**config.mk**
```make
export PLATFORM = asap7
export DESIGN_NAME = ncpu32k_lsu
export DESIGN_NICKNAME = d
export VERILOG_FILES = /design/src/rtl/ncpu32k_lsu_pkg.sv /design/src/rtl/ncpu32k_lsu_align.sv /design/src/rtl/ncpu32k_lsu.sv
export SDC_FILE = /design/constraint.sdc
export NUM_CORES = 1
export LEC_CHECK = 0
export BUFFER_PORTS_ARGS = -buffer_cell BUFx3_ASAP7_75t_R
export CORE_AREA = 2 2 16.7 16.9
export CORNER = TC
export DETAILED_ROUTE_END_ITERATION = 10
export DIE_AREA = 0 0 18.7 18.9
export GPL_ROUTABILITY_DRIVEN = 0
export PLACE_DENSITY_LB_ADDON = 0.1
export SYNTH_ARGS = -nofsm -noshare
export SYNTH_HDL_FRONTEND = slang
export SYNTH_SLANG_ARGS = --single-unit
```
**constraint.sdc**
```tcl
# times in ps, capacitances in fF
create_clock -name clk -period 870 [get_ports clk]
set_input_delay 43.5 -clock clk [delete_from_list [all_inputs] [get_ports clk]]
set_output_delay 43.5 -clock clk [all_outputs]
set_load 3 [all_outputs]
```
**src/rtl/ncpu32k_lsu_pkg.sv**
```systemverilog
`default_nettype none
//------------------------------------------------------------------
// ncpu32k_lsu_pkg - access sizes and FSM encoding for the LSU. Rev 1.0
//------------------------------------------------------------------
package ncpu32k_lsu_pkg;

  localparam int NCPU_DW = 32;
  localparam int NCPU_AW = 32;

  localparam logic [2:0] NCPU_LSU_SZ_B = 3'd0;
  localparam logic [2:0] NCPU_LSU_SZ_H = 3'd1;
  localparam logic [2:0] NCPU_LSU_SZ_W = 3'd2;

  typedef enum logic [1:0] {
    S_IDLE = 2'd0,
    S_CMD  = 2'd1,
    S_RESP = 2'd2,
    S_WB   = 2'd3
  } lsu_state_t;

endpackage
`default_nettype wire

```
**src/rtl/ncpu32k_lsu_align.sv**
```systemverilog
`default_nettype none
//------------------------------------------------------------------
// ncpu32k_lsu_align - alignment check, store lane replication, load extract. Rev 1.0
//------------------------------------------------------------------
module ncpu32k_lsu_align
  import ncpu32k_lsu_pkg::*;
#(
  parameter int DW = NCPU_DW
) (
  input  logic [1:0]    chk_addr_i,
  input  logic [2:0]    chk_size_i,
  input  logic [DW-1:0] st_wdat_i,
  output logic          misalign_o,
  output logic [DW-1:0] st_din_o,
  input  logic [1:0]    ld_addr_i,
  input  logic [2:0]    ld_size_i,
  input  logic          ld_sext_i,
  input  logic [DW-1:0] ld_raw_i,
  output logic [DW-1:0] ld_dat_o
);

  logic [7:0]  ld_byte;
  logic [15:0] ld_half;

  always_comb begin
    misalign_o = 1'b0;
    case (chk_size_i)
      NCPU_LSU_SZ_B: misalign_o = 1'b0;
      NCPU_LSU_SZ_H: misalign_o = chk_addr_i[0];
      NCPU_LSU_SZ_W: misalign_o = |chk_addr_i;
      default:       misalign_o = 1'b1;
    endcase
  end

  // Replicate narrow store data across every lane the dcache may select.
  always_comb begin
    st_din_o = st_wdat_i;
    case (chk_size_i)
      NCPU_LSU_SZ_B: st_din_o = {(DW/8){st_wdat_i[7:0]}};
      NCPU_LSU_SZ_H: st_din_o = {(DW/16){st_wdat_i[15:0]}};
      default:       st_din_o = st_wdat_i;
    endcase
  end

  always_comb begin
    ld_byte  = ld_raw_i[{ld_addr_i, 3'b000} +: 8];
    ld_half  = ld_addr_i[1] ? ld_raw_i[31:16] : ld_raw_i[15:0];
    ld_dat_o = ld_raw_i;
    case (ld_size_i)
      NCPU_LSU_SZ_B: ld_dat_o = {{(DW-8){ld_sext_i & ld_byte[7]}}, ld_byte};
      NCPU_LSU_SZ_H: ld_dat_o = {{(DW-16){ld_sext_i & ld_half[15]}}, ld_half};
      default:       ld_dat_o = ld_raw_i;
    endcase
  end

endmodule
`default_nettype wire

```
**src/rtl/ncpu32k_lsu.sv**
```systemverilog
`default_nettype none
//------------------------------------------------------------------
// ncpu32k_lsu - blocking single-outstanding load/store unit in front of the dcache. Rev 1.0
//------------------------------------------------------------------
module ncpu32k_lsu
  import ncpu32k_lsu_pkg::*;
#(
  parameter int DW = NCPU_DW,
  parameter int AW = NCPU_AW
) (
  input  logic          clk,
  input  logic          rst,
  input  logic          lsu_in_valid,
  output logic          lsu_in_ready,
  input  logic          lsu_in_we,
  input  logic [AW-1:0] lsu_in_addr,
  input  logic [2:0]    lsu_in_size,
  input  logic          lsu_in_sext,
  input  logic [DW-1:0] lsu_in_wdat,
  input  logic [4:0]    lsu_in_rd,
  output logic          dcache_cmd_valid,
  input  logic          dcache_cmd_ready,
  output logic [AW-1:0] dcache_cmd_addr,
  output logic [2:0]    dcache_cmd_size,
  output logic          dcache_cmd_we,
  output logic [DW-1:0] dcache_din,
  input  logic          dcache_valid,
  output logic          dcache_ready,
  input  logic [DW-1:0] dcache_dout,
  output logic          lsu_wb_valid,
  input  logic          lsu_wb_ready,
  output logic          lsu_wb_we,
  output logic [4:0]    lsu_wb_rd,
  output logic [DW-1:0] lsu_wb_dat,
  output logic          lsu_exc_align,
  output logic [AW-1:0] lsu_exc_addr
);

  lsu_state_t    state_q;
  logic          in_ready_q;
  logic          we_q;
  logic          sext_q;
  logic [AW-1:0] addr_q;
  logic [2:0]    size_q;
  logic [4:0]    rd_q;
  logic          cmd_valid_q;
  logic          dc_ready_q;
  logic [DW-1:0] din_q;
  logic          wb_valid_q;
  logic          wb_we_q;
  logic [DW-1:0] wb_dat_q;
  logic          exc_q;
  logic [AW-1:0] exc_addr_q;

  logic          misalign;
  logic [DW-1:0] st_din_d;
  logic [DW-1:0] ld_dat_d;

  // Alignment checks use the op being presented; load extraction uses the latched op.
  ncpu32k_lsu_align #(
    .DW (DW)
  ) u_align (
    .chk_addr_i (lsu_in_addr[1:0]),
    .chk_size_i (lsu_in_size),
    .st_wdat_i  (lsu_in_wdat),
    .misalign_o (misalign),
    .st_din_o   (st_din_d),
    .ld_addr_i  (addr_q[1:0]),
    .ld_size_i  (size_q),
    .ld_sext_i  (sext_q),
    .ld_raw_i   (dcache_dout),
    .ld_dat_o   (ld_dat_d)
  );

  always_ff @(posedge clk or posedge rst) begin
    if (rst) begin
      state_q     <= S_IDLE;
      in_ready_q  <= 1'b1;
      we_q        <= 1'b0;
      sext_q      <= 1'b0;
      addr_q      <= '0;
      size_q      <= '0;
      rd_q        <= '0;
      cmd_valid_q <= 1'b0;
      dc_ready_q  <= 1'b0;
      din_q       <= '0;
      wb_valid_q  <= 1'b0;
      wb_we_q     <= 1'b0;
      wb_dat_q    <= '0;
      exc_q       <= 1'b0;
      exc_addr_q  <= '0;
    end else begin
      case (state_q)
        S_IDLE: begin
          if (lsu_in_valid) begin
            in_ready_q <= 1'b0;
            we_q       <= lsu_in_we;
            sext_q     <= lsu_in_sext;
            addr_q     <= lsu_in_addr;
            size_q     <= lsu_in_size;
            rd_q       <= lsu_in_rd;
            if (misalign) begin
              state_q    <= S_WB;
              wb_valid_q <= 1'b1;
              wb_we_q    <= 1'b0;
              wb_dat_q   <= '0;
              exc_q      <= 1'b1;
              exc_addr_q <= lsu_in_addr;
            end else begin
              state_q     <= S_CMD;
              cmd_valid_q <= 1'b1;
              din_q       <= st_din_d;
            end
          end
        end
        S_CMD: begin
          if (dcache_cmd_ready) begin
            state_q     <= S_RESP;
            cmd_valid_q <= 1'b0;
            dc_ready_q  <= 1'b1;
          end
        end
        S_RESP: begin
          if (dcache_valid) begin
            state_q    <= S_WB;
            dc_ready_q <= 1'b0;
            din_q      <= '0;
            wb_valid_q <= 1'b1;
            wb_we_q    <= ~we_q;
            wb_dat_q   <= we_q ? '0 : ld_dat_d;
            exc_q      <= 1'b0;
          end
        end
        S_WB: begin
          if (lsu_wb_ready) begin
            state_q    <= S_IDLE;
            in_ready_q <= 1'b1;
            wb_valid_q <= 1'b0;
            wb_we_q    <= 1'b0;
            wb_dat_q   <= '0;
            exc_q      <= 1'b0;
            exc_addr_q <= '0;
          end
        end
        default: state_q <= S_IDLE;
      endcase
    end
  end

  assign lsu_in_ready     = in_ready_q;
  assign dcache_cmd_valid = cmd_valid_q;
  assign dcache_cmd_addr  = addr_q;
  assign dcache_cmd_size  = size_q;
  assign dcache_cmd_we    = we_q;
  assign dcache_din       = din_q;
  assign dcache_ready     = dc_ready_q;
  assign lsu_wb_valid     = wb_valid_q;
  assign lsu_wb_we        = wb_we_q;
  assign lsu_wb_rd        = rd_q;
  assign lsu_wb_dat       = wb_dat_q;
  assign lsu_exc_align    = exc_q;
  assign lsu_exc_addr     = exc_addr_q;

endmodule
`default_nettype wire

```
==> flow_metrics.tcl, run 1 <==
set metrics [dict create \
    place_inst 1220 \
    final_antenna_net_count 0 \
    rsz0062_at_grt "false" \
    synth-seq-cells 146 \
    p_per_area_nw_per_um2 6780 \
    rrSetupSlack_ps 491 \
    slew_headroom_pct 10.1 \
    clk_path_buf_depth 2 \
    avgSynthCellArea_um2 0.142 \
    grt_max_degree 98 \
    end_kind "flop" \
    port_buffers 254 \
    core_area_um2 213 \
    worstPathArrival_ps 438 \
    die-area_um2 353 \
    worst_pin_slew_ps 288 \
    cts_tree "built" \
    antenna_cells 0 \
    drt_iter0_drc 267 \
    status "finished with violations" \
    slew_viol_final 0 \
    synth_warnings 1 \
    path_clk_slew_ps 17 \
    setup_viol 0 \
    worstSetupStartpointType "flop" \
    grt_usage_pct 10.2 \
    crit_slowest_cell "DFFASRHQNx1" \
    synthArstFlopShare_pct 100 \
    fin_crit_sh_pct 43.6 \
    whs_ps -1.55 \
    maxCapViolCount 0 \
    area_delta_synth_final_pct 40.9 \
    fin_cells 1392 \
    syn_area_um2 108 \
    vias_per_cell 6.74 \
    grt_pass1_vias 8391 \
    hold_viol_final 1 \
    failed_checks "hold timing" \
    period_minus_slack_ps 379 \
    wl_per_cell_um 2.19 \
    numCtsBuffers 17 \
    hpwl_um 2200 \
    finalSetupTns_ps 0 \
    dieWidth_um 18.7 \
    h-tree-depth 4 \
    post_cts_resized 0 \
    clock-sinks 146 \
    leakage_nw 118 \
    dr_total_vias 9388 \
    die_h_um 18.9 \
    worstPathCellList "INVx1, AOI21x1, OA22x2, OA211x2, OAI22x1" \
    fmax_mhz 2640 \
    grt_pass1_wl_um 4620 \
    ir_worst_vdd_v 0.00191 \
    seq_area_frac_synth_pct 51.4 \
    ys_types 32 \
    worstSetupPathType "flop to flop" \
    root_buffer "BUFx4" \
    cpPeakStageDelay_ps 113 \
    grt_overflow 0 \
    fin_skew_ps 6.84 \
    path_max_fanout 20 \
    worstPathRequired_ps 929 \
    pin_count 255 \
    rows 54 \
    fin_nets 1383 \
    synth_flop_cell "DFFASRHQNx1" \
    wirelength_um 3060 \
    synthCells 759 \
    dr.pass1.iters 4 \
    start_util_pct 50.4 \
    clk_latency_ps 86 \
    drive_above_1_share_pct 45.8 \
    drcViolationCount 0 \
    min_path_type "primary input to asynchronous set/reset pin" \
]
worst max-delay path: cells and delay by family (launching register included):
family                 cells  cell delay [ps]
AOI/OAI and AO/OA          4              153
buffers and inverters      1               83
DFF                        1              113
kinds of logic (layout without fill, tap and decap cells):
family / after synthesis / after routing / share of synthesized area, %
and+or+nand+nor: 153 / 153 / 12.7
buffers and inverters: 217 / 597 / 10.7
other: 1 / 146 / 0.0406
AOI/OAI and AO/OA: 242 / 242 / 25.1
DFF: 146 / 146 / 51.4
cell usage after synthesis (2+ instances only):
| cell type | count | share of area (%) |
|---|---|---|
| AND2x2 | 19 | 1.5 |
| AND3x1 | 18 | 1.5 |
| AND4x1 | 2 | 0.19 |
| AO21x1 | 56 | 4.6 |
| AO22x2 | 6 | 0.81 |
| AO32x1 | 63 | 6.8 |
| AOI21x1 | 2 | 0.22 |
| BUFx2 | 41 | 2.8 |
| BUFx3 | 2 | 0.16 |
| BUFx4f | 2 | 0.22 |
| BUFx6f | 4 | 0.54 |
| DFFASRHQNx1 | 146 | 51 |
| INVx1 | 166 | 6.7 |
| NAND2x1 | 37 | 3.0 |
| NOR2x1 | 9 | 0.73 |
| OA211x2 | 11 | 1.2 |
| OA21x2 | 63 | 6.0 |
| OA22x2 | 7 | 0.95 |
| OAI21x1 | 3 | 0.33 |
| OAI22x1 | 27 | 3.7 |
| OR2x2 | 46 | 3.7 |
| OR3x1 | 13 | 1.1 |
| OR4x1 | 7 | 0.66 |
layout make-up:
cell class / count / area [um^2]
Multi-Input combinational cell: 395 / 40.7
Clock inverter: 13 / 2.25
Inverter: 167 / 7.36
Fill cell: 1156 / 61.7
Tap cell: 108 / 3.15
Sequential cell: 146 / 55.3
Timing Repair Buffer: 398 / 32.8
Tie cell: 146 / 6.39
Clock buffer: 19 / 3.75
sequential cells by signal (all words and copies together), names as in the netlist:
name,count
dcache_cmd_valid,1
lsu_wb_rd,5
sext_q,1
dcache_ready,1
lsu_exc_align,1
lsu_wb_we,1
dcache_din,32
state_q,2
lsu_in_ready,1
lsu_wb_dat,32
dcache_cmd_we,1
dcache_cmd_size,3
dcache_cmd_addr,32
lsu_exc_addr,32
lsu_wb_valid,1
placed cells by master, fill, tap and decap left out, types with 37 or more instances in the layout:
master,Yosys,layout
AO32x1,63,63
BUFx3,2,258
DFFASRHQNx1,146,146
OA21x2,63,63
BUFx2,41,140
NAND2x1,37,37
OR2x2,46,46
AO21x1,56,56
TIEHIx1,1,146
INVx1,166,165
path summary, 6_finish.rpt:
check                                               startpoint                           end  depth (start not counted)
worst max-delay path            dcache_cmd_addr[1]$_DFFE_PP0P_     lsu_wb_dat[7]$_DFFE_PP0P_                          5
worst min-delay path                                       rst  lsu_exc_addr[25]$_DFFE_PP0P_                          3
worst max register to register  dcache_cmd_addr[1]$_DFFE_PP0P_     lsu_wb_dat[7]$_DFFE_PP0P_                          5
worst min register to register      lsu_wb_dat[25]$_DFFE_PP0P_    lsu_wb_dat[25]$_DFFE_PP0P_                          1
max in group asynchronous                                  rst     lsu_wb_dat[6]$_DFFE_PP0P_                          4
min in group clk                               dcache_dout[26]    lsu_wb_dat[26]$_DFFE_PP0P_                          4
through the flow:
stage	area, um^2	utilization (%)	worst slack (ps)	total power [mW]
finish	152	71.1	491	1.03
global route	152	71.1	480	1.06
CTS	150	70.4	494	1.03
detailed placement	135	63.5	479	0.832
global placement	135	63.5	486	0.829
floorplan	114	-	271	0.679
repair_timing:
item,CTS,global route
setup buffers,0,0
hold endpoints to repair,116,19
hold buffers,121,19
layer usage:
layer / vias to the layer above / global-route usage [%] / wire length, um
M5: 2 / 3.69 / 169
M1: 3423 / - / -
M7: - / 0 / 0
M6: 0 / 0 / 0
M4: 162 / 5.37 / 451
M3: 787 / 19.4 / 1430
M2: 5014 / 21.8 / 1000
power breakdown:
part           switching [mW]  internal (mW)  total, mW
clock network          0.0915         0.0987      0.190
registers              0.0410          0.284      0.325
logic                   0.280          0.235      0.514
Power figures use the tool's default switching activity.
==> run 2, diff against run 1 <==
--- a/config.mk
+++ b/config.mk
@@ -5,11 +5,12 @@
 export SDC_FILE = /design/constraint.sdc
 export NUM_CORES = 1
 export LEC_CHECK = 0
+export ABC_AREA = 1
 export BUFFER_PORTS_ARGS = -buffer_cell BUFx3_ASAP7_75t_R
-export CORE_AREA = 2 2 16.7 16.9
+export CORE_AREA = 2 2 18.2 18.4
 export CORNER = TC
 export DETAILED_ROUTE_END_ITERATION = 10
-export DIE_AREA = 0 0 18.7 18.9
+export DIE_AREA = 0 0 20.2 20.4
 export GPL_ROUTABILITY_DRIVEN = 0
 export PLACE_DENSITY_LB_ADDON = 0.1
 export SYNTH_ARGS = -nofsm -noshare
==> constraint.sdc (replaced) <==
# times in ps, capacitances in fF
create_clock -name clk -period 340 [get_ports clk]
set_input_delay 17 -clock clk [delete_from_list [all_inputs] [get_ports clk]]
set_output_delay 17 -clock clk [all_outputs]
set_load 3 [all_outputs]
==> flow_metrics.tcl, run 2 <==
set metrics [dict create \
    grt_pass1_vias 10200 \
    rsz0062_at_grt "false" \
    min_path_type "primary input to flop" \
    fin_skew_ps 4.40 \
    p_total_mw 3.58 \
    wirelength_um 3410 \
    setup_viol 0 \
    finalSetupTns_ps 0 \
    path_clk_slew_ps 15 \
    die_h_um 20.4 \
    worstPathArrival_ps 386 \
    worstPathCellList "INVx2, NOR2x2, AOI211x1, NAND2x2, BUFx6f, NAND2x1, OAI21x1" \
    synth-simple-area-share_pct 25.2 \
    slew_viol_final 0 \
    ys_types 27 \
    worstPathRequired_ps 403 \
    drcViolationCount 0 \
    hpwl_um 2450 \
    drive_above_1_share_pct 42.0 \
    clk_latency_ps 83 \
    slew_headroom_pct 31.8 \
    path_max_fanout 12 \
    grt_max_degree 87 \
    fin_crit_sh_pct 94.9 \
    p_per_area_nw_per_um2 19300 \
    dr_wl_m3_um 1660 \
    core_area_um2 262 \
    crit_slowest_cell "DFFASRHQNx1" \
    syn_area_um2 129 \
    path_buf_inv 2 \
    dr.pass1.iters 3 \
    synth_compound_area_share_pct 21.6 \
    worstSetupStartpointType "flop" \
    wl_per_cell_um 1.90 \
    synth_top_area_share_pct 42.9 \
    seq_area_frac_synth_pct 42.9 \
    end_kind "flop" \
    synth-seq-cells 146 \
    area_delta_synth_final_pct 43.7 \
    mostFrequentLayoutCells "275 x BUFx3, 269 x BUFx2, 191 x NAND2x1, 175 x INVx1" \
    status "completed" \
    yosysMostFrequentCell "NAND2x1" \
    pin_count 255 \
    final_antenna_net_count 0 \
    critPathTopFamily "simple AND/OR/NAND/NOR gates" \
    antenna_cells 0 \
    clock-sinks 146 \
    clk_path_buf_depth 2 \
    grt_overflow 0 \
    fmax_mhz 3100 \
    drt-m2-wl_um 1190 \
    synthArstFlopShare_pct 100 \
    maxCapViolCount 0 \
    ir_worst_vdd_v 0.00898 \
    rows 60 \
    final_common_cell "BUFx3" \
    yosys.area.top_type "DFFASRHQNx1" \
    root_buffer "BUFx4" \
    worst_pin_slew_ps 218 \
    h-tree-depth 4 \
    synth_warnings 1 \
    synth_fa_ha_area_share_pct 0 \
    port_buffers 254 \
    grt_pass1_wl_um 5360 \
    yosys-top-cells-area "DFFASRHQNx1 43%, NAND2x1 13%, OAI21x1 11%, INVx1 6.0%, AND2x2 4.5%" \
    avgSynthCellArea_um2 0.129 \
    grt_usage_pct 9.94 \
    cts_tree "built" \
    drt_iter0_drc 185 \
    dieWidth_um 20.2 \
    leakage_nw 139 \
    synthCells 1002 \
    hold_viol_final 0 \
    synth_xor_area_share_pct 0 \
    wl_m4_um 363 \
    worstSetupPathType "flop to flop" \
    whs_ps 2.25 \
    numCtsBuffers 17 \
    vias_per_cell 5.99 \
    dr_total_vias 10800 \
    post-route-util_pct 70.8 \
    start_util_pct 49.3 \
    synthTopCellsByCount "191 x NAND2x1, 176 x INVx1, 146 x DFFASRHQNx1, 119 x OAI21x1, 67 x AND2x2" \
    period_minus_slack_ps 323 \
    die-area_um2 412 \
    fin_nets 1777 \
    synth_flop_cell "DFFASRHQNx1" \
    cpPeakStageDelay_ps 83 \
    synth_comb_area_leader "simple AND/OR/NAND/NOR gates" \
]
[run 2: cell types whose count changed after synthesis, moves of 10 or more]
cell     previous run  this run
OAI21x1             3       119
AOI21x1             2        49
OR2x2              46         6
INVx1             166       176
NAND2x1            37       191
AND3x1             18         4
OA21x2             63        28
AND2x2             19        67
AO32x1             63         1
OAI22x1            27         0
NOR2x1              9        63
OA211x2            11         0
[run 2: through the flow]
stage	setup slack [ps]	cells	area [um^2]
final	17.3	1797	185
after global routing	2.02	1797	185
after CTS	8.72	1783	184
after detailed placement	8.00	1490	159
after global placement	13.3	1490	159
after floorplan	41.0	1147	135
[run 2: repair_timing]
| item | 4_1_cts | 5_1_grt |
|---|---|---|
| setup endpoints to repair | 0 | 36 |
| hold buffers | 262 | 7 |
| endpoints found under the hold margin | 193 | 7 |
| gates resized for setup | 0 | 1 |
| setup buffers | 0 | 7 |
[run 2: power breakdown]
part | internal, mW | total, mW | switching [mW]
Clock | 0.247 | 0.474 | 0.227
Combinational | 0.937 | 2.17 | 1.23
Sequential | 0.797 | 0.939 | 0.143
[run 2: cells by family (layout without fill, tap and decap cells)]
family                 Yosys count  count (layout)
flip-flops                     146             146
AO/OA/AOI/OAI                  254             254
buffers and inverters          242             772
other                            1             146
AND/OR/NAND/NOR                359             359
[run 2: per-layer routing]
layer	vias up	GRT usage [%]	part of all wire (%)
M4	164	3.96	11
M7	-	0	0
M1	4245	-	-
M3	628	20.3	49
M6	0	0	0
M5	0	3.22	5.8
M2	5721	21.1	35
[run 2: path summary, 6_finish.rpt]
| check | depth (start not counted) | slack, ps | to | start |
|---|---|---|---|---|
| min in group asynchronous | 6 | 5 | lsu_exc_addr[0]$_DFFE_PP0P_ | rst |
| setup reg to reg | 7 | 17 | lsu_wb_dat[14]$_DFFE_PP0P_ | state_q[0]$_DFFE_PP0P_ |
| max in group asynchronous | 7 | 204 | dcache_din[21]$_DFFE_PP0P_ | rst |
| setup / recovery | 7 | 17 | lsu_wb_dat[14]$_DFFE_PP0P_ | state_q[0]$_DFFE_PP0P_ |
| hold / removal | 6 | 2 | lsu_exc_addr[0]$_DFFE_PP0P_ | lsu_in_addr[0] |
| hold reg to reg | 1 | 56 | dcache_din[26]$_DFFE_PP0P_ | dcache_din[26]$_DFFE_PP0P_ |
[run 2: area by class of cell]
cell class | instances | area (um^2)
fill | 1461 | 76.4
multi-input combinational | 613 | 60.3
sequential | 146 | 55.3
timing repair buffer | 559 | 45.8
inverter | 182 | 8.09
tie | 146 | 6.39
clock buffer | 19 | 3.75
tap | 120 | 3.50
clock inverter | 12 | 2.00
[run 2: tightest hold or removal path: stages]
cell and delay (ps):
BUFx2 15, BUFx3 19, INVx1 13, NOR2x1 13, NAND2x1 13, NAND2x1 9
==> run 3, diff against run 2 <==
--- a/config.mk
+++ b/config.mk
@@ -7,12 +7,14 @@
 export LEC_CHECK = 0
 export ABC_AREA = 1
 export BUFFER_PORTS_ARGS = -buffer_cell BUFx3_ASAP7_75t_R
-export CORE_AREA = 2 2 18.2 18.4
+export CORE_AREA = 2 2 18.6 18.8
 export CORNER = TC
 export DETAILED_ROUTE_END_ITERATION = 10
-export DIE_AREA = 0 0 20.2 20.4
+export DIE_AREA = 0 0 20.6 20.8
 export GPL_ROUTABILITY_DRIVEN = 0
 export PLACE_DENSITY_LB_ADDON = 0.1
 export SYNTH_ARGS = -nofsm -noshare
 export SYNTH_HDL_FRONTEND = slang
+export SYNTH_HIERARCHICAL = 1
+export SYNTH_MINIMUM_KEEP_SIZE = 0
 export SYNTH_SLANG_ARGS = --single-unit
==> flow_metrics.tcl, run 3 <==
set metrics [dict create \
    pin_count 255 \
    p_sw_mw 1.67 \
    grt_pass1_vias 10700 \
    fin_crit_sh_pct 92.3 \
    maxCapViolCount 0 \
    dieWidth_um 20.6 \
    p_int_mw 1.93 \
    core_area_um2 272 \
    wirelength_um 3760 \
    hpwl_um 2580 \
    layout_setup_ws_ps 26.2 \
    numCtsBuffers 17 \
    fin_nets 1768 \
    synth_compound_area_share_pct 20.7 \
    area_delta_synth_final_pct 40.2 \
    rsz0062_at_grt "false" \
    ys_types 31 \
    yosys.area.top_type "DFFASRHQNx1" \
    synthCells 993 \
    synth-simple-area-share_pct 25.6 \
    worstSetupPathType "flop to flop" \
    synth_fa_ha_area_share_pct 0 \
    yosysMostFrequentCell "INVx1" \
    p_seq_share_pct 25.3 \
    fin_skew_ps 5.77 \
    worstPathArrival_ps 379 \
    clock-sinks 146 \
    h-tree-depth 4 \
    critPathTopFamily "buffers and inverters" \
    drive_above_1_share_pct 41.5 \
    seq_area_frac_synth_pct 40.9 \
    path_clk_slew_ps 17 \
    dpl_worst_slack_ps 10.4 \
    period_minus_slack_ps 314 \
    pwr-share-comb_pct 60.8 \
    path_max_fanout 16 \
    end_kind "flop" \
    start_util_pct 49.7 \
    setup_viol 0 \
    fillers 1413 \
    leakage_nw 143 \
    die_h_um 20.8 \
    avgSynthCellArea_um2 0.136 \
    dr.pass1.iters 4 \
    ir_worst_vdd_v 0.00956 \
    crit_slowest_cell "DFFASRHQNx1" \
    path_buf_inv 3 \
    vias_per_cell 6.35 \
    worstPathCellList "INVx2, INVx8, NAND2x2, NAND2x2, AOI21x1, AOI21x1, BUFx3, OAI21x1, AND3x1, NAND3x1, NAND2x1" \
    hold_viol_final 0 \
    final_antenna_net_count 0 \
    worstPathRequired_ps 405 \
    status "completed" \
    root_buffer "BUFx4" \
    yosys-top-cells-area "DFFASRHQNx1 41%, OAI21x1 8.9%, NAND3x1 8.4%, INVx1 6.5%, NAND2x1 5.5%" \
    slew_viol_final 0 \
    port_buffers 254 \
    cpPeakStageDelay_ps 68 \
    worstSetupStartpointType "flop" \
    final_common_cell "BUFx2" \
    rows 61 \
    power_frac_clock_pct 13.9 \
    drcViolationCount 0 \
    synth_flop_cell "DFFASRHQNx1" \
    drt_iter0_drc 194 \
    wl_per_cell_um 2.10 \
    p_sw_share_pct 46.5 \
    syn_area_um2 135 \
    clk_latency_ps 85 \
    p_per_area_nw_per_um2 19000 \
    cts_tree "built" \
    synth_comb_area_leader "simple AND/OR/NAND/NOR gates" \
    synthArstFlopShare_pct 100 \
    synth-seq-cells 146 \
    slew_headroom_pct 53.4 \
    synth_xor_area_share_pct 0.119 \
    finalSetupTns_ps 0 \
    synth_top_area_share_pct 40.9 \
    mostFrequentLayoutCells "290 x BUFx2, 271 x BUFx3, 198 x INVx1, 146 x DFFASRHQNx1, 146 x TIEHIx1" \
    worst_pin_slew_ps 149 \
    clk_path_buf_depth 2 \
    antenna_cells 0 \
    die-area_um2 428 \
    grt_pass1_wl_um 5770 \
    grt_usage_pct 10.4 \
    grt_max_degree 85 \
    min_path_type "primary input to flop" \
    synth_warnings 33 \
    dr_total_vias 11400 \
    grt_overflow 0 \
    synthTopCellsByCount "200 x INVx1, 146 x DFFASRHQNx1, 103 x OAI21x1, 85 x NAND2x1, 71 x NAND3x1" \
    fmax_mhz 3190 \
]
==> run 3: cell count changes in the layout (fill, tap and decap cells not counted), moves of 10 or more <==
cell,delta
BUFx2,+21
NOR2x1,-10
INVx1,+23
AOI21x1,-44
NAND2x1,-106
OAI21x1,-16
NAND3x1,+64
AND3x1,+47
OAI22x1,+31
AO21x1,+16
AND2x2,-41
==> run 3: repair_timing <==
action,in CTS,in global routing
hold buffers,279,10
gates resized for setup,0,1
setup buffers,0,3
endpoints found under the hold margin,194,10
setup endpoints to repair,0,21
==> run 3: final cells by class <==
type                            instances  area [um^2]  area share, %
Clock buffer                           22         4.23           2.23
Clock inverter                         10         1.28          0.677
Inverter                              203         9.13           4.81
Multi-Input combinational cell        567         62.7           33.1
Sequential cell                       146         55.3           29.2
Tap cell                              122         3.56           1.88
Tie cell                              146         6.39           3.37
Timing Repair Buffer                  575         47.0           24.8
==> run 3: power by group through the flow <==
stage	Combinational [mW]	Clock [mW]	Sequential [mW]
floorplan	1.64	0	0.903
global placement	2.03	0	0.924
detailed placement	2.04	0	0.926
CTS	2.17	0.504	0.918
global route	2.29	0.519	0.923
finish	2.19	0.500	0.912
==> run 3: worst paths after layout <==
check | to | start | cells after the start | slack, ps
worst max-delay path | lsu_wb_dat[16]$_DFFE_PP0P_ | dcache_cmd_addr[1]$_DFFE_PP0P_ | 11 | 26
worst min-delay path | dcache_cmd_addr[13]$_DFFE_PP0P_ | lsu_in_addr[13] | 5 | 4
worst max register to register | lsu_wb_dat[16]$_DFFE_PP0P_ | dcache_cmd_addr[1]$_DFFE_PP0P_ | 11 | 26
worst min register to register | lsu_exc_addr[0]$_DFFE_PP0P_ | lsu_exc_addr[0]$_DFFE_PP0P_ | 1 | 56
max in group asynchronous | lsu_exc_addr[17]$_DFFE_PP0P_ | rst | 7 | 212
min in group asynchronous | lsu_wb_dat[28]$_DFFE_PP0P_ | rst | 6 | 16
==> run 3: through the flow <==
step                area [um^2]  std cells  hold WS [ps]  power, mW  util [%]
floorplan                   142       1138          21.4       2.55         -
global placement            163       1467          39.1       2.96      59.8
detailed placement          163       1467          39.4       2.97      59.8
CTS                         189       1778         0.105       3.59      69.3
global route                190       1791        0.0411       3.73      69.7
finish                      190       1791          3.55       3.60      69.7
==> run 3: cells by family (layout without fill, tap and decap cells) <==
group	count (synthesis)	in the layout
compound gates	251	251
xor+xnor	1	1
buf+inv	279	810
flops	146	146
other cells	1	146
simple gates	315	315
==> run 3: worst register-to-register path: stages (launching register included) <==
cell         delay [ps]
DFFASRHQNx1          68
INVx2                31
INVx8                16
NAND2x2              15
NAND2x2              13
AOI21x1              19
AOI21x1              13
BUFx3                39
OAI21x1              23
AND3x1               31
NAND3x1              13
NAND2x1              14
==> run 3: routing by layer <==
layer / GRT usage, % / part of all wire (%) / routed length, um
M7: 0 / 0 / 0
M6: 0 / 0.053 / 2
M5: 3.62 / 5.3 / 198
M4: 5.71 / 13 / 485
M3: 20.6 / 48 / 1810
M2: 21.4 / 34 / 1260
